This design was run with modified .lib files in place of the original ASAP7 PDK's. Gate delays, capacitances and power were changed (see the excerpt below), so these are not the results of the original ASAP7. The PDK's .lef, .gds and wire RC files are unchanged.

[src/rtl/booth_mac_pkg.sv]
// Shared types for the radix-4 Booth multiply-accumulate sequencer.
// States, Booth digit bundle and digit-count helper.
package booth_mac_pkg;

    typedef enum logic [1:0] {
        IDLE,
        MUL,
        OUT
    } state_t;

    typedef struct packed {
        logic zero;
        logic neg;
        logic shift;
    } booth_digit_t;

    function automatic int digit_count(input int width);
        return width / 2;
    endfunction

endpackage

[src/rtl/booth_mac_sequencer_if.sv]
// Operand-in / result-out handshake bundle of the Booth MAC sequencer.
// master drives operands and consumes results; slave is the sequencer.
interface booth_mac_sequencer_if #(
    parameter int WIDTH     = 8,
    parameter int ACC_WIDTH = 24
);
    logic                 in_valid;
    logic                 in_ready;
    logic [WIDTH-1:0]     in_a;
    logic [WIDTH-1:0]     in_b;
    logic                 in_last;
    logic                 out_valid;
    logic                 out_ready;
    logic [ACC_WIDTH-1:0] out_data;
    logic                 busy;

    modport master (
        output in_valid, in_a, in_b, in_last, out_ready,
        input  in_ready, out_valid, out_data, busy
    );

    modport slave (
        input  in_valid, in_a, in_b, in_last, out_ready,
        output in_ready, out_valid, out_data, busy
    );
endinterface

[src/rtl/booth_digit_encoder.sv]
// Radix-4 Booth recoder: bit triplet {b[2i+1], b[2i], b[2i-1]}
// to a digit in {-2,-1,0,+1,+2}.
module booth_digit_encoder
    import booth_mac_pkg::*;
(
    input  logic [2:0]   triplet,
    output booth_digit_t digit
);
    always_comb begin
        digit = '0;
        unique case (triplet)
            3'b000, 3'b111: digit.zero = 1'b1;
            3'b001, 3'b010: digit.neg  = 1'b0;
            3'b011:         digit.shift = 1'b1;
            3'b100: begin
                digit.neg   = 1'b1;
                digit.shift = 1'b1;
            end
            3'b101, 3'b110: digit.neg = 1'b1;
            default:        digit.zero = 1'b1;
        endcase
    end
endmodule

[src/rtl/booth_mac_sequencer.sv]
// Multi-cycle signed MAC: one shared radix-4 Booth digit per cycle,
// accumulating a dot product released on the pair flagged last.
module booth_mac_sequencer
    import booth_mac_pkg::*;
#(
    parameter int WIDTH     = 8,
    parameter int ACC_WIDTH = 24
) (
    input logic                  clk,
    input logic                  rst,
    booth_mac_sequencer_if.slave bus
);
    localparam int N  = digit_count(WIDTH);
    localparam int CW = (N > 1) ? $clog2(N) : 1;
    localparam int AW = WIDTH + 2;

    state_t               state_q;
    state_t               state_d;
    logic [CW-1:0]        cnt_q;
    logic [WIDTH-1:0]     a_q;
    logic [WIDTH-1:0]     b_q;
    logic                 last_q;
    logic [ACC_WIDTH-1:0] acc_q;

    logic                 in_ready;
    logic                 in_fire;
    logic                 out_fire;
    logic                 last_digit;
    logic [WIDTH:0]       b_ext;
    logic [2:0]           triplet;
    booth_digit_t         digit;
    logic [AW-1:0]        a_ext;
    logic [AW-1:0]        mag;
    logic [AW-1:0]        pp;
    logic [ACC_WIDTH-1:0] pp_ext;
    logic [ACC_WIDTH-1:0] pp_sh;

    assign in_ready   = (state_q == IDLE) && !rst;
    assign in_fire    = bus.in_valid && in_ready;
    assign out_fire   = (state_q == OUT) && bus.out_ready;
    assign last_digit = (cnt_q == CW'(N - 1));

    assign bus.in_ready  = in_ready;
    assign bus.out_valid = (state_q == OUT);
    assign bus.out_data  = acc_q;
    assign bus.busy      = (state_q != IDLE);

    // b[-1] = 0 sits below the multiplier LSB
    assign b_ext = {b_q, 1'b0};

    always_comb begin
        triplet = '0;
        for (int k = 0; k < N; k++) begin
            if (cnt_q == CW'(k)) triplet = b_ext[2*k +: 3];
        end
    end

    booth_digit_encoder u_enc (
        .triplet (triplet),
        .digit   (digit)
    );

    // two guard bits keep -2 * (-2^(WIDTH-1)) exact
    assign a_ext  = {{2{a_q[WIDTH-1]}}, a_q};
    assign mag    = digit.shift ? {a_ext[AW-2:0], 1'b0} : a_ext;
    assign pp     = digit.zero ? '0 : (digit.neg ? -mag : mag);
    assign pp_ext = {{(ACC_WIDTH-AW){pp[AW-1]}}, pp};
    assign pp_sh  = pp_ext << {cnt_q, 1'b0};

    always_ff @(posedge clk or posedge rst) begin
        if (rst) state_q <= IDLE;
        else     state_q <= state_d;
    end

    always_comb begin
        state_d = state_q;
        unique case (state_q)
            IDLE: if (in_fire) state_d = MUL;
            MUL:  if (last_digit) state_d = last_q ? OUT : IDLE;
            OUT:  if (bus.out_ready) state_d = IDLE;
            default: state_d = IDLE;
        endcase
    end

    always_ff @(posedge clk or posedge rst) begin
        if (rst) begin
            cnt_q  <= '0;
            a_q    <= '0;
            b_q    <= '0;
            last_q <= 1'b0;
            acc_q  <= '0;
        end else begin
            if (in_fire) begin
                a_q    <= bus.in_a;
                b_q    <= bus.in_b;
                last_q <= bus.in_last;
                cnt_q  <= '0;
            end
            if (state_q == MUL) begin
                acc_q <= acc_q + pp_sh;
                cnt_q <= cnt_q + 1'b1;
            end
            if (out_fire) acc_q <= '0;
        end
    end
endmodule
[src/flat_wrapper.sv]
// flat-port wrapper written by rule: the top's interface ports become plain ports
module booth_mac_sequencer_flat import booth_mac_pkg::*;
#(
    parameter int WIDTH     = 8,
    parameter int ACC_WIDTH = 24
)
  (clk, rst, bus_in_valid, bus_in_a, bus_in_b, bus_in_last, bus_out_ready, bus_in_ready, bus_out_valid, bus_out_data, bus_busy);
  booth_mac_sequencer_if #(.WIDTH(WIDTH), .ACC_WIDTH(ACC_WIDTH)) bus_i ();
  input logic clk;
  input logic rst;
  input wire logic [$bits(bus_i.in_valid)-1:0] bus_in_valid;
  input wire logic [$bits(bus_i.in_a)-1:0] bus_in_a;
  input wire logic [$bits(bus_i.in_b)-1:0] bus_in_b;
  input wire logic [$bits(bus_i.in_last)-1:0] bus_in_last;
  input wire logic [$bits(bus_i.out_ready)-1:0] bus_out_ready;
  output wire logic [$bits(bus_i.in_ready)-1:0] bus_in_ready;
  output wire logic [$bits(bus_i.out_valid)-1:0] bus_out_valid;
  output wire logic [$bits(bus_i.out_data)-1:0] bus_out_data;
  output wire logic [$bits(bus_i.busy)-1:0] bus_busy;
  assign bus_i.in_valid = bus_in_valid;
  assign bus_i.in_a = bus_in_a;
  assign bus_i.in_b = bus_in_b;
  assign bus_i.in_last = bus_in_last;
  assign bus_i.out_ready = bus_out_ready;
  assign bus_in_ready = bus_i.in_ready;
  assign bus_out_valid = bus_i.out_valid;
  assign bus_out_data = bus_i.out_data;
  assign bus_busy = bus_i.busy;
  booth_mac_sequencer #(.WIDTH(WIDTH), .ACC_WIDTH(ACC_WIDTH)) u_core (.clk(clk), .rst(rst), .bus(bus_i));
endmodule
[config.mk]
export PLATFORM = asap7
export DESIGN_NAME = booth_mac_sequencer_flat
export DESIGN_NICKNAME = d
export VERILOG_FILES = /design/src/rtl/booth_mac_pkg.sv /design/src/rtl/booth_mac_sequencer_if.sv /design/src/rtl/booth_digit_encoder.sv /design/src/rtl/booth_mac_sequencer.sv /design/src/flat_wrapper.sv
export SDC_FILE = /design/constraint.sdc
export NUM_CORES = 1
export LEC_CHECK = 0
export ABC_CLOCK_PERIOD_IN_PS = 2860
export BUFFER_PORTS_ARGS = -buffer_cell BUFx2_ASAP7_75t_R
export CORE_ASPECT_RATIO = 1.2
export CORE_MARGIN = 1
export CORE_UTILIZATION = 30
export CORNER = WC
export DETAILED_ROUTE_END_ITERATION = 8
export SETUP_SLACK_MARGIN = 5.0
export SYNTH_ARGS = -nofsm -noshare
export SYNTH_HDL_FRONTEND = slang
export SYNTH_HIERARCHICAL = 1
export SYNTH_MINIMUM_KEEP_SIZE = 0
export SYNTH_SLANG_ARGS = --single-unit
export TNS_END_PERCENT = 100
export WC_NLDM_LIB_FILES = /design/modified/asap7sc7p5t_AO_RVT_SS_nldm_211120.lib /design/modified/asap7sc7p5t_INVBUF_RVT_SS_nldm_220122.lib /design/modified/asap7sc7p5t_OA_RVT_SS_nldm_211120.lib /design/modified/asap7sc7p5t_SIMPLE_RVT_SS_nldm_211120.lib /design/modified/asap7sc7p5t_SEQ_RVT_SS_nldm_220123.lib
[constraint.sdc]
# times in ps, capacitances in fF
create_clock -name clk -period 2860 [get_ports clk]
set_clock_uncertainty 10 [all_clocks]
set_input_delay 143 -clock clk [delete_from_list [all_inputs] [get_ports clk]]
set_output_delay 143 -clock clk [all_outputs]
set_load 1 [all_outputs]
[asap7_excerpts/config.mk]
# From asap7/config.mk (excerpt)
# A value set with ?= is a default, which the design's own settings replace.
export DONT_USE_CELLS          = *x1p*_ASAP7* *xp*_ASAP7*
export DONT_USE_CELLS          += SDF* ICG*
export IO_PLACER_H             ?= M4
export IO_PLACER_V             ?= M5
export MIN_ROUTING_LAYER       ?= M2
export MIN_CLK_ROUTING_LAYER   ?= M4
export MAX_ROUTING_LAYER       ?= M7
[asap7_excerpts/tech.lef]
# From asap7/lef/asap7_tech_1x_201209.lef (excerpt)
LAYER M2
  TYPE ROUTING ;
  DIRECTION HORIZONTAL ;
  WIDTH 0.018 ;
  PITCH 0.045 0.036 ;
END M2
LAYER M3
  TYPE ROUTING ;
  DIRECTION VERTICAL ;
  PITCH 0.036 ;
  WIDTH 0.018 ;
END M3
LAYER M4
  TYPE ROUTING ;
  DIRECTION HORIZONTAL ;
  PITCH 0.048 ;
  WIDTH 0.024 ;
END M4
LAYER M5
  TYPE ROUTING ;
  DIRECTION VERTICAL ;
  PITCH 0.048 ;
  WIDTH 0.024 ;
END M5
LAYER M6
  TYPE ROUTING ;
  DIRECTION HORIZONTAL ;
  PITCH 0.064 ;
  WIDTH 0.032 ;
END M6
LAYER M7
  TYPE ROUTING ;
  DIRECTION VERTICAL ;
  PITCH 0.064 ;
  WIDTH 0.032 ;
  TYPE ROUTING ;
  DIRECTION VERTICAL ;
END M7
# From asap7/lef/asap7sc7p5t_28_R_1x_220121a.lef (excerpt)
SITE asap7sc7p5t
  CLASS CORE ;
  SIZE 0.054 BY 0.270 ;
END asap7sc7p5t
[asap7_excerpts/setRC.tcl]
# From asap7/setRC.tcl (excerpt)
# kohm/um and fF/um, for estimates until the routed wires are extracted.
set_layer_rc -layer M2 -resistance 4.62311E-02 -capacitance 1.84542E-01
set_layer_rc -layer M3 -resistance 3.63251E-02 -capacitance 1.53955E-01
set_layer_rc -layer M4 -resistance 2.03083E-02 -capacitance 1.89434E-01
set_layer_rc -layer M5 -resistance 1.93005E-02 -capacitance 1.71593E-01
set_layer_rc -layer M6 -resistance 1.18619E-02 -capacitance 1.76146E-01
set_layer_rc -layer M7 -resistance 1.25311E-02 -capacitance 1.47030E-01
set_wire_rc -signal -resistance 3.23151E-02 -capacitance 1.73323E-01
set_wire_rc -clock -resistance 5.13971E-02 -capacitance 1.44549E-01
[asap7_excerpts/modified/cells.lib]
/* modified .lib (not the original values) */
/* Excerpt of the modified library that the flow read. It holds, for a selection of cell families,
   the type with the most total area after synthesis of run 1. It also covers part of the worst
   setup path after layout of run 1. Some of that path's arcs have their delay table, with only the
   index points near the path's slews and loads. Of an arc's conditions, only those that set its
   delay on the path are kept. Further tables are examples, with their first few index points only.
   All files have the units and conditions of the first. Everything else is left out. */
/* /design/modified/asap7sc7p5t_AO_RVT_SS_nldm_211120.lib (modified) */
library (asap7sc7p5t_AO_RVT_SS_nldm_211120) {
  delay_model : table_lookup;
  capacitive_load_unit (1,ff);
  leakage_power_unit : "1pW";
  time_unit : "1ps";
  voltage_unit : "1V";
  input_threshold_pct_fall : 50;
  input_threshold_pct_rise : 50;
  nom_voltage : 0.63;
  output_threshold_pct_fall : 50;
  output_threshold_pct_rise : 50;
  slew_lower_threshold_pct_fall : 10;
  slew_lower_threshold_pct_rise : 10;
  slew_upper_threshold_pct_fall : 90;
  slew_upper_threshold_pct_rise : 90;
  lu_table_template (delay_template_7x7_x1) {
    variable_1 : input_net_transition;
    variable_2 : total_output_net_capacitance;
  }
  power_lut_template (power_template_7x7_x1) {
    variable_1 : input_transition_time;
    variable_2 : total_output_net_capacitance;
  }
  cell (AO21x1_ASAP7_75t_R) {
    area : 0.08748;
    leakage_power () {
      value : 1388.15;
    }
    pin (Y) {
      direction : output;
      function : "(A1 * A2) + (B)";
      internal_power () {
        related_pin : "B";
        when : "(!A1 * !A2)";
        rise_power (power_template_7x7_x1) {
          index_1 ("5, 10");
          index_2 ("0.72, 1.44");
          values ( \
            "0.130456, 0.134736", \
            "0.126678, 0.131123" \
          );
        }
      }
    }
    pin (A1) {
      direction : input;
      capacitance : 0.524796;
      rise_capacitance : 0.524796;
      fall_capacitance : 0.517201;
    }
    pin (A2) {
      direction : input;
      capacitance : 0.538817;
      rise_capacitance : 0.538574;
      fall_capacitance : 0.538817;
    }
    pin (B) {
      direction : input;
      capacitance : 0.539724;
      rise_capacitance : 0.535848;
      fall_capacitance : 0.539724;
    }
  }
  cell (AO31x2_ASAP7_75t_R) {
    area : 0.23328;
    pin (Y) {
      direction : output;
      function : "(A1 * A2 * A3) + (B)";
      timing () {
        related_pin : "A2";
        timing_sense : positive_unate;
        timing_type : combinational;
        cell_fall (delay_template_7x7_x1) {
          index_1 ("20, 40, 80");
          index_2 ("2.88, 5.76, 11.52");
          values ( \
            "35.055, 42.5432, 56.2794", \
            "39.4722, 46.9897, 60.7522", \
            "46.0667, 53.783, 67.7204" \
          );
        }
      }
    }
    pin (A1) {
      direction : input;
      capacitance : 1.04535;
      rise_capacitance : 1.03655;
      fall_capacitance : 1.04535;
    }
    pin (A2) {
      direction : input;
      capacitance : 0.971255;
      rise_capacitance : 0.971255;
      fall_capacitance : 0.968863;
    }
    pin (A3) {
      direction : input;
      capacitance : 0.96174;
      rise_capacitance : 0.96174;
      fall_capacitance : 0.957022;
    }
    pin (B) {
      direction : input;
      capacitance : 0.876404;
      rise_capacitance : 0.876404;
      fall_capacitance : 0.875976;
    }
  }
}
/* /design/modified/asap7sc7p5t_INVBUF_RVT_SS_nldm_220122.lib (modified) */
library (asap7sc7p5t_INVBUF_RVT_SS_nldm_211120) {
  lu_table_template (delay_template_7x7_x1) {
    variable_1 : input_net_transition;
    variable_2 : total_output_net_capacitance;
  }
  cell (BUFx2_ASAP7_75t_R) {
    area : 0.0729;
    leakage_power () {
      value : 1923.62;
    }
    pin (Y) {
      direction : output;
      function : "A";
      timing () {
        related_pin : "A";
        timing_sense : positive_unate;
        timing_type : combinational;
        cell_rise (delay_template_7x7_x1) {
          index_1 ("20, 40");
          index_2 ("11.52, 23.04, 46.08");
          values ( \
            "48.2828, 76.4036, 132.496", \
            "53.4133, 81.5412, 137.645" \
          );
        }
      }
    }
    pin (A) {
      direction : input;
      capacitance : 0.67871;
      rise_capacitance : 0.67871;
      fall_capacitance : 0.678543;
    }
  }
  cell (INVx1_ASAP7_75t_R) {
    area : 0.04374;
    leakage_power () {
      value : 933.449;
    }
    pin (Y) {
      direction : output;
      function : "!A";
    }
    pin (A) {
      direction : input;
      capacitance : 0.61928;
      rise_capacitance : 0.61928;
      fall_capacitance : 0.61858;
    }
  }
  cell (INVx2_ASAP7_75t_R) {
    area : 0.05832;
    pin (Y) {
      direction : output;
      function : "!A";
      timing () {
        related_pin : "A";
        timing_sense : negative_unate;
        timing_type : combinational;
        cell_fall (delay_template_7x7_x1) {
          index_1 ("20, 40, 80");
          index_2 ("1.44, 2.88");
          values ( \
            "10.0085, 13.2688", \
            "13.499, 18.0378", \
            "18.2226, 24.6724" \
          );
        }
      }
    }
    pin (A) {
      direction : input;
      capacitance : 1.18702;
      rise_capacitance : 1.18702;
      fall_capacitance : 1.18519;
    }
  }
}
/* /design/modified/asap7sc7p5t_OA_RVT_SS_nldm_211120.lib (modified) */
library (asap7sc7p5t_OA_RVT_SS_nldm_211120) {
  lu_table_template (delay_template_7x7_x1) {
    variable_1 : input_net_transition;
    variable_2 : total_output_net_capacitance;
  }
  power_lut_template (power_template_7x7_x1) {
    variable_1 : input_transition_time;
    variable_2 : total_output_net_capacitance;
  }
  cell (OA211x2_ASAP7_75t_R) {
    area : 0.11664;
    pin (Y) {
      direction : output;
      function : "(A1 * B * C) + (A2 * B * C)";
      timing () {
        related_pin : "C";
        timing_sense : positive_unate;
        timing_type : combinational;
        when : "(A1 * A2 * B)";
        cell_fall (delay_template_7x7_x1) {
          index_1 ("20, 40, 80");
          index_2 ("1.44, 2.88");
          values ( \
            "49.4098, 54.5693", \
            "55.4965, 60.627", \
            "67.8433, 72.9092" \
          );
        }
      }
    }
    pin (A1) {
      direction : input;
      capacitance : 0.479669;
      rise_capacitance : 0.477057;
      fall_capacitance : 0.479669;
    }
    pin (A2) {
      direction : input;
      capacitance : 0.510287;
      rise_capacitance : 0.510287;
      fall_capacitance : 0.50981;
    }
    pin (B) {
      direction : input;
      capacitance : 0.386839;
      rise_capacitance : 0.386839;
      fall_capacitance : 0.381531;
    }
    pin (C) {
      direction : input;
      capacitance : 0.397665;
      rise_capacitance : 0.397665;
      fall_capacitance : 0.390365;
    }
  }
  cell (OA21x2_ASAP7_75t_R) {
    area : 0.10206;
    leakage_power () {
      value : 1771.93;
    }
    pin (Y) {
      direction : output;
      function : "(A1 * B) + (A2 * B)";
      internal_power () {
        related_pin : "B";
        when : "(!A1 * A2)";
        rise_power (power_template_7x7_x1) {
          index_1 ("5, 10, 20");
          index_2 ("1.44, 2.88");
          values ( \
            "0.188586, 0.19687", \
            "0.185947, 0.19394", \
            "0.181491, 0.188728" \
          );
        }
      }
    }
    pin (A1) {
      direction : input;
      capacitance : 0.543785;
      rise_capacitance : 0.538831;
      fall_capacitance : 0.543785;
    }
    pin (A2) {
      direction : input;
      capacitance : 0.575499;
      rise_capacitance : 0.575499;
      fall_capacitance : 0.574674;
    }
    pin (B) {
      direction : input;
      capacitance : 0.563504;
      rise_capacitance : 0.563504;
      fall_capacitance : 0.55708;
    }
  }
}
/* /design/modified/asap7sc7p5t_SIMPLE_RVT_SS_nldm_211120.lib (modified) */
library (asap7sc7p5t_SIMPLE_RVT_SS_nldm_211120) {
  lu_table_template (delay_template_7x7_x1) {
    variable_1 : input_net_transition;
    variable_2 : total_output_net_capacitance;
  }
  cell (AND2x2_ASAP7_75t_R) {
    area : 0.08748;
    leakage_power () {
      value : 2055.2;
    }
    pin (Y) {
      direction : output;
      function : "(A * B)";
      timing () {
        related_pin : "B";
        timing_sense : positive_unate;
        timing_type : combinational;
        cell_fall (delay_template_7x7_x1) {
          index_1 ("5, 10, 20, 40");
          index_2 ("1.44, 2.88");
          values ( \
            "22.4991, 26.2223", \
            "23.8054, 27.5209", \
            "26.6298, 30.3434", \
            "32.3187, 35.9644" \
          );
        }
      }
    }
    pin (A) {
      direction : input;
      capacitance : 0.639919;
      rise_capacitance : 0.639919;
      fall_capacitance : 0.62513;
    }
    pin (B) {
      direction : input;
      capacitance : 0.701255;
      rise_capacitance : 0.70054;
      fall_capacitance : 0.701255;
    }
  }
  cell (FAx1_ASAP7_75t_R) {
    area : 0.20412;
    pin (CON) {
      direction : output;
      function : "(!A * !B) + (!A * !CI) + (!B * !CI)";
      timing () {
        related_pin : "B";
        timing_sense : negative_unate;
        timing_type : combinational;
        when : "(A * !CI)";
        cell_fall (delay_template_7x7_x1) {
          index_1 ("20, 40, 80");
          index_2 ("0.72, 1.44, 2.88");
          values ( \
            "27.1778, 33.797, 46.5615", \
            "33.8558, 40.5601, 53.4669", \
            "44.6751, 53.2477, 67.4254" \
          );
        }
      }
    }
    pin (SN) {
      direction : output;
      function : "(A * B * !CI) + (A * !B * CI) + (!A * B * CI) + (!A * !B * !CI)";
    }
    pin (A) {
      direction : input;
      capacitance : 2.33717;
      rise_capacitance : 2.33717;
      fall_capacitance : 2.33259;
    }
    pin (B) {
      direction : input;
      capacitance : 2.55728;
      rise_capacitance : 2.55586;
      fall_capacitance : 2.55728;
    }
    pin (CI) {
      direction : input;
      capacitance : 1.94058;
      rise_capacitance : 1.93418;
      fall_capacitance : 1.94058;
    }
  }
  cell (MAJx2_ASAP7_75t_R) {
    area : 0.13122;
    leakage_power () {
      value : 2959.72;
    }
    pin (Y) {
      direction : output;
      function : "(A * B) + (A * C) + (B * C)";
    }
    pin (A) {
      direction : input;
      capacitance : 0.772673;
      rise_capacitance : 0.772276;
      fall_capacitance : 0.772673;
    }
    pin (B) {
      direction : input;
      capacitance : 1.45426;
      rise_capacitance : 1.44258;
      fall_capacitance : 1.45426;
    }
    pin (C) {
      direction : input;
      capacitance : 1.22684;
      rise_capacitance : 1.22684;
      fall_capacitance : 1.22447;
    }
  }
  cell (NAND2x1_ASAP7_75t_R) {
    area : 0.08748;
    leakage_power () {
      value : 662.935;
    }
    pin (Y) {
      direction : output;
      function : "(!A) + (!B)";
      timing () {
        related_pin : "A";
        timing_sense : negative_unate;
        timing_type : combinational;
        cell_rise (delay_template_7x7_x1) {
          index_1 ("5, 10");
          index_2 ("0.72, 1.44");
          values ( \
            "14.4924, 19.0877", \
            "16.0842, 20.719" \
          );
        }
      }
    }
    pin (A) {
      direction : input;
      capacitance : 1.14687;
      rise_capacitance : 1.14687;
      fall_capacitance : 1.1066;
    }
    pin (B) {
      direction : input;
      capacitance : 1.14631;
      rise_capacitance : 1.1462;
      fall_capacitance : 1.14631;
    }
  }
  cell (NOR2x1_ASAP7_75t_R) {
    area : 0.08748;
    leakage_power () {
      value : 1582.46;
    }
    pin (Y) {
      direction : output;
      function : "(!A * !B)";
      timing () {
        related_pin : "B";
        timing_sense : negative_unate;
        timing_type : combinational;
        cell_fall (delay_template_7x7_x1) {
          index_1 ("160, 320");
          index_2 ("1.44, 2.88");
          values ( \
            "37.2931, 49.3961", \
            "51.8249, 68.5526" \
          );
        }
      }
    }
    pin (A) {
      direction : input;
      capacitance : 1.16585;
      rise_capacitance : 1.13223;
      fall_capacitance : 1.16585;
    }
    pin (B) {
      direction : input;
      capacitance : 1.18501;
      rise_capacitance : 1.18501;
      fall_capacitance : 1.18287;
    }
  }
  cell (OR3x1_ASAP7_75t_R) {
    area : 0.08748;
    leakage_power () {
      value : 1093.58;
    }
    pin (Y) {
      direction : output;
      function : "(A) + (B) + (C)";
      timing () {
        related_pin : "C";
        timing_sense : positive_unate;
        timing_type : combinational;
        cell_fall (delay_template_7x7_x1) {
          index_1 ("10, 20");
          index_2 ("0.72, 1.44");
          values ( \
            "37.6407, 42.3408", \
            "39.3463, 44.0392" \
          );
        }
      }
    }
    pin (A) {
      direction : input;
      capacitance : 0.598605;
      rise_capacitance : 0.598605;
      fall_capacitance : 0.597799;
    }
    pin (B) {
      direction : input;
      capacitance : 0.556884;
      rise_capacitance : 0.549697;
      fall_capacitance : 0.556884;
    }
    pin (C) {
      direction : input;
      capacitance : 0.557452;
      rise_capacitance : 0.547714;
      fall_capacitance : 0.557452;
    }
  }
  cell (TIEHIx1_ASAP7_75t_R) {
    area : 0.04374;
    leakage_power () {
      value : 0.925386;
    }
    pin (H) {
      direction : output;
      function : "1";
    }
  }
  cell (XNOR2x2_ASAP7_75t_R) {
    area : 0.16038;
    leakage_power () {
      value : 4099.95;
    }
    pin (Y) {
      direction : output;
      function : "(A * B) + (!A * !B)";
      timing () {
        related_pin : "A";
        timing_sense : positive_unate;
        timing_type : combinational;
        when : "B";
        cell_rise (delay_template_7x7_x1) {
          index_1 ("5, 10");
          index_2 ("1.44, 2.88, 5.76");
          values ( \
            "23.8472, 28.2482, 35.8523", \
            "24.8368, 29.2394, 36.8443" \
          );
        }
      }
    }
    pin (A) {
      direction : input;
      capacitance : 1.30818;
      rise_capacitance : 1.307;
      fall_capacitance : 1.30818;
    }
    pin (B) {
      direction : input;
      capacitance : 1.24525;
      rise_capacitance : 1.24525;
      fall_capacitance : 1.12179;
    }
  }
}
/* /design/modified/asap7sc7p5t_SEQ_RVT_SS_nldm_220123.lib (modified) */
library (asap7sc7p5t_SEQ_RVT_SS_nldm_220123) {
  lu_table_template (delay_template_7x7) {
    variable_1 : input_net_transition;
    variable_2 : total_output_net_capacitance;
  }
  power_lut_template (passive_power_template_7x1) {
    variable_1 : input_transition_time;
  }
  cell (DFFASRHQNx1_ASAP7_75t_R) {
    area : 0.37908;
    leakage_power () {
      value : 3043.34;
    }
    pin (QN) {
      direction : output;
      function : "IQN";
      timing () {
        related_pin : "CLK";
        timing_sense : non_unate;
        timing_type : rising_edge;
        cell_rise (delay_template_7x7) {
          index_1 ("20, 40");
          index_2 ("0.72, 1.44");
          values ( \
            "81.7811, 90.0159", \
            "88.793, 97.0071" \
          );
        }
      }
    }
    pin (CLK) {
      direction : input;
      capacitance : 0.559837;
      rise_capacitance : 0.559837;
      fall_capacitance : 0.559081;
      internal_power () {
        when : "(!D * !RESETN * !SETN * !QN)";
        rise_power (passive_power_template_7x1) {
          index_1 ("5, 10");
          values ( \
            "0.318402, 0.316044" \
          );
        }
      }
    }
    pin (D) {
      direction : input;
      capacitance : 0.680876;
      rise_capacitance : 0.680876;
      fall_capacitance : 0.672984;
    }
    pin (RESETN) {
      direction : input;
      capacitance : 0.908192;
      rise_capacitance : 0.908192;
      fall_capacitance : 0.904375;
    }
    pin (SETN) {
      direction : input;
      capacitance : 1.32407;
      rise_capacitance : 1.32407;
      fall_capacitance : 1.32341;
    }
    ff (IQN,IQNN) {
      clear : "!SETN";
      clocked_on : "CLK";
      next_state : "!D";
      preset : "!RESETN";
    }
  }
}
Results with the modified .lib:
* After elaboration in Yosys (flattened, before gate mapping) *
Index checks and enable logic that the tools add are counted.

cells by class
  equal/unequal tests = 13
  shifts and indexed selects = 1
  multiplexer cells = 19
  $add $sub $neg = 3
  reductions and logical operators = 14

operators by type and width
  kind                                                    count
  two-way mux 24 bit                                      2
  adder 24 bit                                            1
  left shift 24 x 3 -> 24 bit                             1
  two-way mux 10 bit                                      2
  == test 3 bit (second input constant)                   4
  two-way mux 2 bit                                       6
  two-way mux 3 bit                                       4
  negator 10 bit                                          1
  two-way mux 8 bit                                       1
  == test 2 bit (second input constant)                   3
  one-hot mux 2 bit (3 select lines)                      1
  nonzero test 2 bit                                      3
  == test 2 x 1 -> 1 bit (second input constant)          2
  zero test 2 bit                                         2
  inequality test 2 x 1 -> 1 bit (second input constant)  2
  OR reduction 2 bit                                      2
  == test 3 x 2 -> 1 bit (second input constant)          1
  logical AND 1 bit                                       3
  zero test 3 bit                                         1
  two-way mux 1 bit                                       3
  AND reduction 3 bit                                     1
  OR reduction 3 bit                                      1
  adder 2 x 1 -> 2 bit (second input constant)            1
  inequality test 2 bit (second input constant)           1
  zero test 1 bit                                         1

storage, ports and cells
  register bits after elaboration = 45
  output and inout port bits = 27
  input port bits = 21

* Logic depth before layout (Yosys ltp) *
Gate-level depths: netlist of run 1.

  depth in word-level cells = 16
  gate-level depth with buffers = 30

* Hierarchy *
Netlist of run 1, hierarchy kept.

by module, submodules not included
  module               instances  seq. area each (um^2)  cells an instance  area each (um^2)
  booth_mac_sequencer  1          17.059                 572                71.063
  booth_digit_encoder  1          0.000                  7                  0.642

* Worst setup path before layout of run 1 *
OpenSTA, ideal clock, no wires.

  kind = register to register
  start point = register u_core.cnt_q[1]
  end point = register u_core.acc_q[16], in the netlist u_core/bus.out_data[16]
  required time = 2811.9 ps
  cell stages (with the launch flop) = 31
  slack = 1744.3 ps
  setup time = 38.1 ps
  clock period less this slack = 1115.7 ps
  arrival time = 1067.6 ps
  path buffers = 5
  cells stage by stage = DFFASRHQNx1 -> BUFx2 -> BUFx2 -> BUFx2 -> AND2x2 -> AO21x1 -> AND2x2 -> AOI21x1 -> INVx2 -> OR3x1 -> OAI21x1 -> BUFx6f -> BUFx6f -> AO21x1 -> NAND2x1 -> AOI21x1 -> INVx1 -> MAJx2 -> NOR2x1 -> FAx1 -> INVx1 -> FAx1 -> OA211x2 -> AO21x1 -> AO32x1 -> AO221x1 -> AO211x2 -> AO31x2 -> AO21x1 -> AO21x1 -> AOI22x1

RTL lines
  what                    RTL line                    RTL
  start, declared         booth_mac_sequencer.sv:19   logic [CW-1:0] cnt_q;
  start signal, assigned  booth_mac_sequencer.sv:101  cnt_q <= cnt_q + 1'b1;
  end signal, assigned    booth_mac_sequencer.sv:100  acc_q <= acc_q + pp_sh;
  end, declared           booth_mac_sequencer.sv:23   logic [ACC_WIDTH-1:0] acc_q;

* Use of the excerpt's cells after synthesis of run 1 *
instances and area
  cell              count  total area (um^2)
  DFFASRHQNx1       45     17.059
  OA21x2            45     4.593
  AO21x1            48     4.199
  NAND2x1           37     3.237
  OR3x1             36     3.149
  AND2x2            33     2.887
  XNOR2x2           17     2.726
  BUFx2             37     2.697
  INVx1             52     2.274
  AO31x2            9      2.100
  OA211x2           10     1.166
  NOR2x1            10     0.875
  MAJx2             6      0.787
  FAx1              2      0.408
  INVx2             3      0.175
  TIEHIx1           1      0.044
  other types (29)  188    23.328
  total             579    71.704

* Cell delays on the worst setup path of the routed design of run 1 *
With extracted wires. A load is pins plus wire; the timer also models wire resistance, so a delay can differ from the table's value at that load.

start of the path
  kind = register to register
  clock arrival at the launching flip-flop = 65.0 ps

arc by arc
  cell              pins     edges       input wire delay (ps)  input transition (ps)  load capacitance (fF)  arc delay (ps)  arrival at the output (ps)
  DFFASRHQNx1       CLK->QN  rise->rise  0.0                    32.6                   0.75                   86.5            151.5
  BUFx2             A->Y     rise->rise  0.0                    30.0                   22.34                  74.7            226.3
  INVx1             A->Y     rise->fall  5.3                    133.8                  11.56                  85.8            317.3
  AO21x1            A2->Y    fall->fall  2.5                    111.9                  0.75                   48.2            368.0
  AND2x2            B->Y     fall->fall  0.1                    17.3                   1.14                   25.1            393.2
  AOI21x1           B->Y     fall->rise  0.1                    11.4                   3.70                   34.3            427.6
  INVx2             A->Y     rise->fall  0.2                    66.6                   1.84                   18.2            446.0
  OR3x1             C->Y     fall->fall  0.2                    19.8                   1.31                   43.1            489.3
  OAI21x1           B->Y     fall->rise  0.1                    21.2                   16.00                  50.9            540.2
  NOR2x1            B->Y     rise->fall  2.1                    202.5                  2.44                   50.3            592.7
  AO21x1            B->Y     fall->fall  0.2                    53.7                   0.50                   38.5            631.3
  AO32x1            B2->Y    fall->fall  0.0                    15.8                   3.09                   57.8            689.2
  [... 2 more ...]  --       --          --                     --                     --                     --              --
  FAx1              B->CON   rise->fall  0.2                    23.3                   2.33                   42.7            792.1
  INVx1             A->Y     fall->rise  0.1                    64.8                   2.03                   29.7            821.9
  FAx1              CI->CON  rise->fall  0.1                    36.7                   2.61                   47.3            869.4
  OA211x2           C->Y     fall->fall  0.2                    69.8                   0.70                   62.1            931.6
  AO21x1            A2->Y    fall->fall  0.1                    17.0                   0.47                   28.7            960.3
  AO32x1            B2->Y    fall->fall  0.0                    13.6                   1.59                   48.9            1009.2
  AO221x1           A2->Y    fall->fall  0.2                    26.6                   1.56                   52.9            1062.3
  AO211x2           A1->Y    fall->fall  0.1                    26.3                   3.47                   45.1            1107.5
  AO31x2            A2->Y    fall->fall  0.2                    26.3                   3.78                   38.6            1146.3
  AO21x1            A2->Y    fall->fall  0.3                    25.3                   2.09                   40.1            1186.7
  AO21x1            A1->Y    fall->fall  0.2                    30.1                   1.07                   37.2            1224.1
  AOI22x1           A1->Y    fall->rise  0.1                    20.2                   0.81                   21.3            1245.5

at the end point
  arrival time = 1245.6 ps
  required time = 2883.8 ps
  slack = 1638.2 ps

Results with the modified .lib:
==> key figures, run 1 <==
Run status
  • Outcome: finished clean

STA
  • Period utilisation layout: 42.7%
  • Fin. Hold Viols: 0
  • RSZ-0062 raised after global routing: false
  • Worst setup margin: 1638 ps
  • Fin Setup TNS: 0 ps
  • Setup violations, final: 0
  • Fmax: 818 MHz
  • Worst-margin pin slew: 227 ps
  • Max Slew Vio Count: 0
  • Relative slew slack: 29.0%
  • Crit path time final: 1222 ps

Synthesis
  • Post-Syn Area: 71.7 µm²
  • Post-Synthesis Cells: 579
  • Top cells by count, synth: INVx1, AO21x1, DFFASRHQNx1, OA21x2
  • Ys async rst share: 100%
  • YS warnings: 34
  • Netlist cell types: 45
  • Share of the synthesized area in the top cell type: 23.8%
  • Most common cell in the netlist: INVx1
  • Avg Inst Size Synth: 0.124 µm²
  • Area leader, netlist: DFFASRHQNx1
  • Ys flop type: DFFASRHQNx1
  • Sequential share of the synthesized area: 23.8%
  • Top cells by area, synth: DFFASRHQNx1, OA21x2, AO21x1
  • Flops & latches, synth: 45

Route
  • Initial DRC Count: 129
  • DRC violation count after routing: 0
  • Wire length per cell: 2.08 µm
  • Detail Route Antenna Nets: 0
  • Vias per cell: 7.22
  • Initial DRT Pass Iterations: 4
  • Routed WL: 1600 µm
  • DR vias: 5556

Clock tree
  • Max clock buf depth: 2
  • Hold-fix buffers, CTS: 0
  • CTS root buf: BUFx4
  • Worst-path clk slew: 33 ps
  • Clock Latency Late Sink: 68 ps
  • # clock sinks: 45
  • Post-CTS resize count: 0
  • Post CTS Setup Buffer Count: 0
  • Total CTS buffers: 5
  • Max H-tree Level: 2
  • TritonCTS clock tree: built

Setup path
  • Worst EP required: 2884 ps
  • Critical path class: reg2reg
  • Reg2Reg Setup Slack: 1638 ps
  • Crit path max fanout: 26
  • Type of destination of the critical path: flop
  • FF-to-FF Start: u_core/cnt_q[1]
  • Worst setup SP type: flop
  • R2R cell count: 25
  • Worst path arrival time: 1246 ps
  • Reg2Reg Capture Point: u_core/bus.out_data[16]

Cells and area
  • Proportion of layout cells with a drive suffix above 1: 36.0%
  • Number of nets in the layout: 668
  • Synthesis-to-layout area growth: 10.1%
  • Number of diodes: 0

Place
  • Place WS: 1648 ps
  • DP Wirelength: 1220 µm
  • Buffers on Ports: 47
  • Gpl congestion: 0.562

Die
  • Core area: 235 µm²
  • I/O Pins: 48
  • Std-Cell Rows: 62
  • Die height: 18.9 µm
  • Die W: 16.1 µm
  • Initial Util: 30.5%
  • Die area: 305 µm²

Global routing
  • GRT Total Usage: 6.36%
  • Vias in the first global route: 4993
  • Largest net degree at the start of global routing: 31
  • Grt total ovfl: 0
  • First-pass GRT wire length: 2570 µm

Job
  • MaxCap Viol Count: 0

Min path
  • WHS Endpoint: u_core/bus.out_data[2]
  • Worst Hold Launch: u_core/bus.out_data[2]
  • Type of the worst min-delay path: reg2reg
  • Hold Path Depth: 1
## metrics by stage
stage / hold slack [ps] / cells / instance area (µm²) / util [%]
2_1_floorplan: 70.1 / 623 / 73.6 / -
3_3_place_gp: 71.8 / 762 / 78.2 / 33.3
3_5_place_dp: 73.6 / 762 / 78.2 / 33.3
4_1_cts: 73.3 / 769 / 78.9 / 33.6
5_1_grt: 76.9 / 769 / 78.9 / 33.6
6_report: 72.8 / 769 / 78.9 / 33.6
## cell usage in the layout (no fill, tap or decap), types with 2 or more instances in the layout
cell	Yosys	routed
AND2x2	33	33
AND3x1	22	22
AND4x1	12	12
AND5x1	3	3
AO211x2	5	5
AO21x1	48	48
AO221x1	3	3
AO31x2	9	9
AO32x1	12	12
AOI21x1	14	14
AOI22x1	2	2
BUFx2	37	55
BUFx4	0	5
DFFASRHQNx1	45	45
FAx1	2	2
INVx1	52	52
INVx2	3	4
MAJx2	6	6
NAND2x1	37	37
NAND3x1	6	6
NOR2x1	10	10
NOR3x1	5	5
OA211x2	10	10
OA21x2	45	45
OA22x2	7	7
OA31x2	6	6
OAI21x1	22	22
OAI22x1	6	6
OR2x2	17	17
OR3x1	36	36
OR4x1	20	20
OR5x1	7	7
TIEHIx1	1	45
XNOR2x2	17	17
XOR2x2	7	7
## sequential cells by signal, indices dropped and copies added, names as in the netlist
signal	count
u_core/bus.out_data	24
u_core/a_q	8
u_core/b_q	8
u_core/cnt_q	2
u_core/state_q	2
u_core/last_q	1
## routing by layer
metal | vias to the layer above | track usage [%] | share of wire [%] | wire, µm
M7 | - | 0 | 0 | 0
M6 | 0 | 0 | 0 | 0
M5 | 0 | 0.999 | 1.6 | 26
M4 | 32 | 1.35 | 5.9 | 95
M3 | 244 | 13.7 | 52 | 838
M2 | 3111 | 14.6 | 40 | 642
M1 | 2169 | - | - | -
## how the worst max path moves through the flow
stage	to	start	cells after the start	slack, ps
after floorplan	u_core/bus.out_data[16]	u_core/cnt_q[1]	30	1744
after global placement	u_core/bus.out_data[16]	u_core/cnt_q[1]	25	1664
after detailed placement	u_core/bus.out_data[16]	u_core/cnt_q[1]	25	1648
after CTS	u_core/bus.out_data[16]	u_core/cnt_q[1]	25	1647
after global routing	u_core/bus.out_data[16]	u_core/cnt_q[1]	25	1594
final	u_core/bus.out_data[16]	u_core/cnt_q[1]	25	1638
## kinds of logic (layout without fill, tap and decap cells)
family          after synthesis  after routing  synth area share (%)
buf+inv                      95            117                  7.71
xor+xnor                     25             25                  5.61
compound gates              194            194                  33.0
simple gates                211            211                  28.2
other cells                   1             45                0.0610
fa+ha+maj                     8              8                  1.67
flops                        45             45                  23.8
## layout make-up
class                      count  area (µm²)
tie                           45        1.97
sequential                    45        17.1
fill                        1172         156
tap                          124        3.62
inverter                      55        2.46
timing repair buffer          55        4.01
clock buffer                   6       0.685
multi-input combinational    438        49.1
clock inverter                 1      0.0437
## critical path, stage by stage, from the launching register on
cell and delay [ps]:
DFFASRHQNx1 86, BUFx2 75, INVx1 86, AO21x1 48, AND2x2 25, AOI21x1 34, INVx2 18, OR3x1 43
OAI21x1 51, NOR2x1 50, AO21x1 38, AO32x1 58, OAI21x1 26, AND2x2 33, FAx1 43, INVx1 30
FAx1 47, OA211x2 62, AO21x1 29, AO32x1 49, AO221x1 53, AO211x2 45, AO31x2 39, AO21x1 40
AO21x1 37, AOI22x1 21
Power of run 1 is left out: the tool's default activity adds up to more than one toggle a clock period on the data nets, which glitch-free logic cannot reach.
==> inputs of run 2 (changes only) <==
- ABC_CLOCK_PERIOD_IN_PS: 2860 -> 1070
- clock period: 2860 -> 1070 ps (I/O delays scaled with it)
Results with the modified .lib:
==> run 2 against run 1 <==
Global-route usage rose by 0.065 points. Worst hold slack got worse by 65 ps. Utilization rose by 1.0 points. Sequential share of layout area fell by 0.65 points. Flip-flop and latch count did not move. Critical endpoint unchanged. Die area did not move. Register-to-register slack got worse by 1600 ps. Fmax rose by 18%. Final cell count rose by 4.2%. Critical path depth did not move. Wire length rose by 2.0%.
==> key figures, run 2 (synthesis gave the netlist of run 1 again) <==
Place
  • Area post-placement: 78.9 µm²
  • Gpl congestion: 0.562
  • Buffers on Ports: 47
  • DP Wirelength: 1250 µm

STA
  • Period utilisation layout: 96.4%
  • Fin Hold WS: 7.37 ps
  • RSZ-0062 raised after global routing: false
  • Setup violations, final: 0
  • Fmax: 969 MHz
  • Worst-margin pin slew: 207 ps
  • Fin. Hold Viols: 0
  • Relative slew slack: 35.2%
  • Max Slew Vio Count: 0
  • Crit path time final: 1032 ps

Route
  • Initial DRC Count: 167
  • DRC violation count after routing: 0
  • Wire length per cell: 2.04 µm
  • Routed WL: 1640 µm
  • Vias per cell: 7.09
  • DR vias: 5679
  • Detail Route Antenna Nets: 0
  • Initial DRT Pass Iterations: 3

Clock tree
  • CTS root buf: BUFx4
  • Total CTS buffers: 5
  • Worst-path clk slew: 38 ps
  • # clock sinks: 45
  • TritonCTS clock tree: built
  • Max H-tree Level: 2
  • Clock Latency Late Sink: 69 ps
  • Max clock buf depth: 2

Cells and area
  • Final-layout fill cell count: 1147
  • Proportion of layout cells with a drive suffix above 1: 39.0%
  • Number of nets in the layout: 699
  • Post-route cell area: 81.4 µm²
  • Leading cell type in the layout, fill and taps excluded: BUFx2
  • Commonest non-fill, non-tap cells in the layout: BUFx2, INVx1, AO21x1
  • Area of the multi-input gates: 49.1 µm²
  • Synthesis-to-layout area growth: 13.5%
  • Number of diodes: 0
  • Combined flip-flop and latch cell area: 17.1 µm²
  • Max FFs per register: 24

Die
  • Die area: 305 µm²
  • Std-Cell Rows: 62
  • Core area: 235 µm²
  • Die W: 16.1 µm
  • Initial Util: 30.5%
  • Die height: 18.9 µm
  • I/O Pins: 48

Setup path
  • Critical path class: reg2reg
  • Type of destination of the critical path: flop
  • Worst setup SP type: flop
  • Worst EP required: 1095 ps
  • Family with the most delay on the worst path: compound AO/OA/AOI/OAI gates
  • Worst path arrival time: 1056 ps
  • FF-to-FF Start: u_core/cnt_q[1]
  • Crit. Startpoint: u_core/cnt_q[1]
  • Most Frequent Cell on Critical Path: AO21x1
  • CP max-delay cell: DFFASRHQNx1
  • Reg2Reg Setup Slack: 38 ps
  • Crit path buffers/inverters: 3
  • Crit path max fanout: 6
  • Slowest stage delay, CP: 110 ps

Min path
  • Type of the worst min-delay path: in2async

Global routing
  • First-pass GRT wire length: 2610 µm
  • Grt total ovfl: 0
  • Vias in the first global route: 5187
  • GRT Total Usage: 6.43%
  • Largest net degree at the start of global routing: 31

Run status
  • Outcome: finished clean

Job
  • MaxCap Viol Count: 0
==> run 2: final timing paths <==
path,endpoint,cells after the start
max,u_core/bus.out_data[16],25
min,u_core/last_q,3
max reg2reg,u_core/bus.out_data[16],25
min reg2reg,u_core/bus.out_data[2],1
max in group asynchronous,u_core/bus.out_data[21],4
min in group clk,u_core/b_q[6],3
==> run 2: stage by stage <==
stage	TNS, ps	setup WS [ps]	cells	utilization, %
2_1_floorplan	-44.4	-17.8	623	-
3_3_place_gp	0	38.6	771	33.6
3_5_place_dp	0	26.7	771	33.6
4_1_cts	0	20.5	798	34.5
5_1_grt	0	5.99	801	34.6
6_report	0	38.3	801	34.6
==> run 2: worst reg2reg max path: cells and delay by family (launching register included) <==
kind                       cells  stage delay [ps]
AOI/OAI and AO/OA             15              572
buffers and inverters          3               82
DFF                            1              110
and+or+nand+nor                5              153
adders and majority gates      2               70
==> run 2: final cells by class <==
cell class / instances / area share (%)
flip-flops and latches: 45 / 21.0
well taps: 124 / 4.44
inverters: 55 / 3.03
clock inverters: 3 / 0.305
repair buffers: 86 / 7.83
multi-input cells: 438 / 60.4
tie cells: 45 / 2.42
clock buffers: 5 / 0.627
==> run 2: layer usage <==
layer  routed length, µm  share of wire, %  up-vias  global-route usage (%)
M1                     -                 -     2233                       -
M7                     0                 0        -                       0
M6                     0                 0        0                       0
M3                   874                53      198                    13.9
M4                    85               5.2       27                    1.26
M5                    25               1.5        0                   0.986
M2                   649                40     3221                    14.7
==> run 2: what timing repair did <==
action | 4_1_cts | 5_1_grt
resized for setup | 0 | 3
setup endpoints to repair | 0 | 4
setup buffers | 0 | 3
hold endpoints to repair | 36 | 0
hold buffers | 19 | 0
Power of run 2 is left out for the same reason.
==> inputs of run 3 (changes only) <==
- ABC_AREA: unset -> 1
- CTS_CLUSTER_DIAMETER: unset -> 15
Results with the modified .lib:
==> run 3 against run 2 <==
Sequential share of layout area grew 1.1 points. First-iteration DRC count down 57%. Critical endpoint unchanged. Highest routed layer unchanged. Utilization up 0.47 points. Synthesized cell count is 2.2% lower. Worst hold slack gained 3.2 ps. Die area decreased by 5.5%. Non-clock buffer count fell by 11. Count of clock-buffer cells in the layout rose by 1. Area after synthesis fell by 6.2%. Flip-flop and latch count did not move.
==> key figures, run 3 <==
STA
  • Crit path time final: 944 ps
  • Fin Hold WS: 10.5 ps
  • Fin Setup TNS: 0 ps
  • Worst-margin pin slew: 241 ps
  • RSZ-0062 raised after global routing: false
  • Fmax: 1060 MHz
  • Fin. Hold Viols: 0
  • Relative slew slack: 24.8%
  • Setup violations, final: 0
  • Max Slew Vio Count: 0
  • Period utilisation layout: 88.2%

Clock tree
  • CTS root buf: BUFx4
  • Total CTS buffers: 5
  • TritonCTS clock tree: built
  • Clock Latency Late Sink: 70 ps
  • Worst-path clk slew: 39 ps
  • # clock sinks: 45
  • Max clock buf depth: 2
  • Post-CTS resize count: 0
  • Max H-tree Level: 2

Place
  • Area post-placement: 74.8 µm²
  • Gpl congestion: 0.554
  • DP Wirelength: 1090 µm
  • Buffers on Ports: 47

Synthesis
  • Ys flop type: DFFASRHQNx1
  • Flops & latches, synth: 45
  • Post-Synthesis Cells: 566
  • Area leader, netlist: DFFASRHQNx1
  • Simple-Gate Fraction of Synth Area: 26.8%
  • Share of the synthesized area in the top cell type: 25.4%
  • Sequential share of the synthesized area: 25.4%
  • Post-synthesis xor/xnor area fraction: 6.46%
  • Post-Syn Area: 67.3 µm²
  • Post-synthesis adder-cell area fraction: 0.802%
  • Top cells by count, synth: INVx1, OAI21x1, NOR2x1
  • Netlist cell types: 37
  • Ys async rst share: 100%
  • Post-synthesis compound-gate area fraction: 31.5%
  • Avg Inst Size Synth: 0.119 µm²
  • YS warnings: 34
  • Top cells by area, synth: DFFASRHQNx1, OAI21x1, NOR2x1
  • Largest family of logic cells by synthesized area: compound AO/OA/AOI/OAI gates

Cells and area
  • Final core occ: 35.1%
  • Number of diodes: 0
  • Leading cell type in the layout, fill and taps excluded: OAI21x1
  • Final-layout fill cell count: 1121
  • Commonest non-fill, non-tap cells in the layout: OAI21x1, INVx1, BUFx2, NOR2x1
  • Max FFs per register: 24
  • Post-route cell area: 77.4 µm²
  • Proportion of layout cells with a drive suffix above 1: 27.6%
  • Number of nets in the layout: 692
  • Synthesis-to-layout area growth: 15.0%

Global routing
  • Largest net degree at the start of global routing: 36
  • GRT Total Usage: 5.80%
  • Grt total ovfl: 0
  • First-pass GRT wire length: 2190 µm
  • Vias in the first global route: 4569

Min path
  • Type of the worst min-delay path: in2reg
  • WHS Endpoint: u_core/last_q
  • Hold Path Depth: 3
  • Worst Hold Launch: bus_in_last

Job
  • MaxCap Viol Count: 0

Die
  • Die area: 288 µm²
  • Std-Cell Rows: 60
  • Core area: 220 µm²
  • Die W: 15.7 µm
  • I/O Pins: 48
  • Die height: 18.4 µm
  • Initial Util: 30.5%

Setup path
  • FF-to-FF Start: u_core/cnt_q[1]
  • Worst EP required: 1102 ps
  • Type of destination of the critical path: flop
  • Worst path arrival time: 976 ps
  • Reg2Reg Capture Point: u_core/bus.out_data[16]
  • Critical path class: reg2reg
  • Crit path max fanout: 10
  • Worst setup SP type: flop
  • R2R cell count: 24
  • Reg2Reg Setup Slack: 126 ps

Route
  • M3 wire len: 713 µm
  • DR vias: 4813
  • M4 wire length: 71 µm
  • DRC violation count after routing: 0
  • Detail Route Antenna Nets: 0
  • Initial DRT Pass Iterations: 3
  • Routed WL: 1310 µm
  • Wire length per cell: 1.66 µm
  • Vias per cell: 6.09
  • Wire length on M2: 505 µm
  • Initial DRC Count: 71
  • Top routing layer in use: M5

Run status
  • Outcome: finished clean
[run 3: cell count changes after synthesis, moves of 17 or more]
cell	delta
INVx1	+34
OAI21x1	+64
OR4x1	-20
OR3x1	-32
XOR2x2	+17
NOR2x1	+59
OA21x2	-36
[run 3: cell type report]
class	instances	area (µm²)	area share (%)
Timing Repair Buffer	75	5.47	7.07
Tap cell	120	3.50	4.52
Clock buffer	6	0.685	0.886
Clock inverter	2	0.437	0.565
Inverter	92	4.17	5.39
Tie cell	45	1.97	2.54
Multi-Input combinational cell	405	44.1	57.0
Sequential cell	45	17.1	22.1
[run 3: per-stage QoR]
step	std cells	worst slack, ps
floorplan	610	139
global placement	762	126
detailed placement	762	125
CTS	790	119
global route	790	80.7
finish	790	126
[run 3: worst max path at each step]
stage / start / end / slack (ps)
5_1_grt: u_core/cnt_q[1] / u_core/bus.out_data[16] / 81
2_1_floorplan: u_core/cnt_q[0] / u_core/bus.out_data[16] / 139
4_1_cts: u_core/cnt_q[1] / u_core/bus.out_data[16] / 119
3_5_place_dp: u_core/cnt_q[1] / u_core/bus.out_data[16] / 125
3_3_place_gp: u_core/cnt_q[1] / u_core/bus.out_data[16] / 126
6_report: u_core/cnt_q[1] / u_core/bus.out_data[16] / 126
[run 3: routing by layer]
layer	up-vias	GRT usage, %
M7	-	0
M6	0	0
M5	0	1.31
M4	24	1.57
M3	127	12.5
M2	2672	12.7
M1	1990	-
[run 3: cells by family after synthesis]
logic type / after synthesis
simple gates: 190
buf+inv: 115
other cells: 1
compound gates: 185
flops: 45
fa+ha+maj: 3
xor+xnor: 27
[run 3: timing repair]
action / in CTS / in global routing
hold endpoints to repair: 32 / 0
setup buffers: 0 / 0
hold buffers: 20 / 0
[run 3: worst max-delay path: stages (launching register included)]
cell         delay, ps
DFFASRHQNx1        142
NOR2x1              40
INVx1               27
OA21x2              27
AOI22x1             41
INVx3               19
AOI21x1             88
NOR2x2              37
INVx3               34
AND2x2              34
AND3x1              47
MAJx2               47
FAx1                26
INVx1               29
FAx1                32
INVx1               24
OAI21x1             22
INVx1               16
OAI21x1             29
NOR2x1              19
AOI21x1             25
OAI21x1             29
AOI21x1             23
AND2x2              28
OAI21x1             14
Power of run 3 is left out for the same reason.
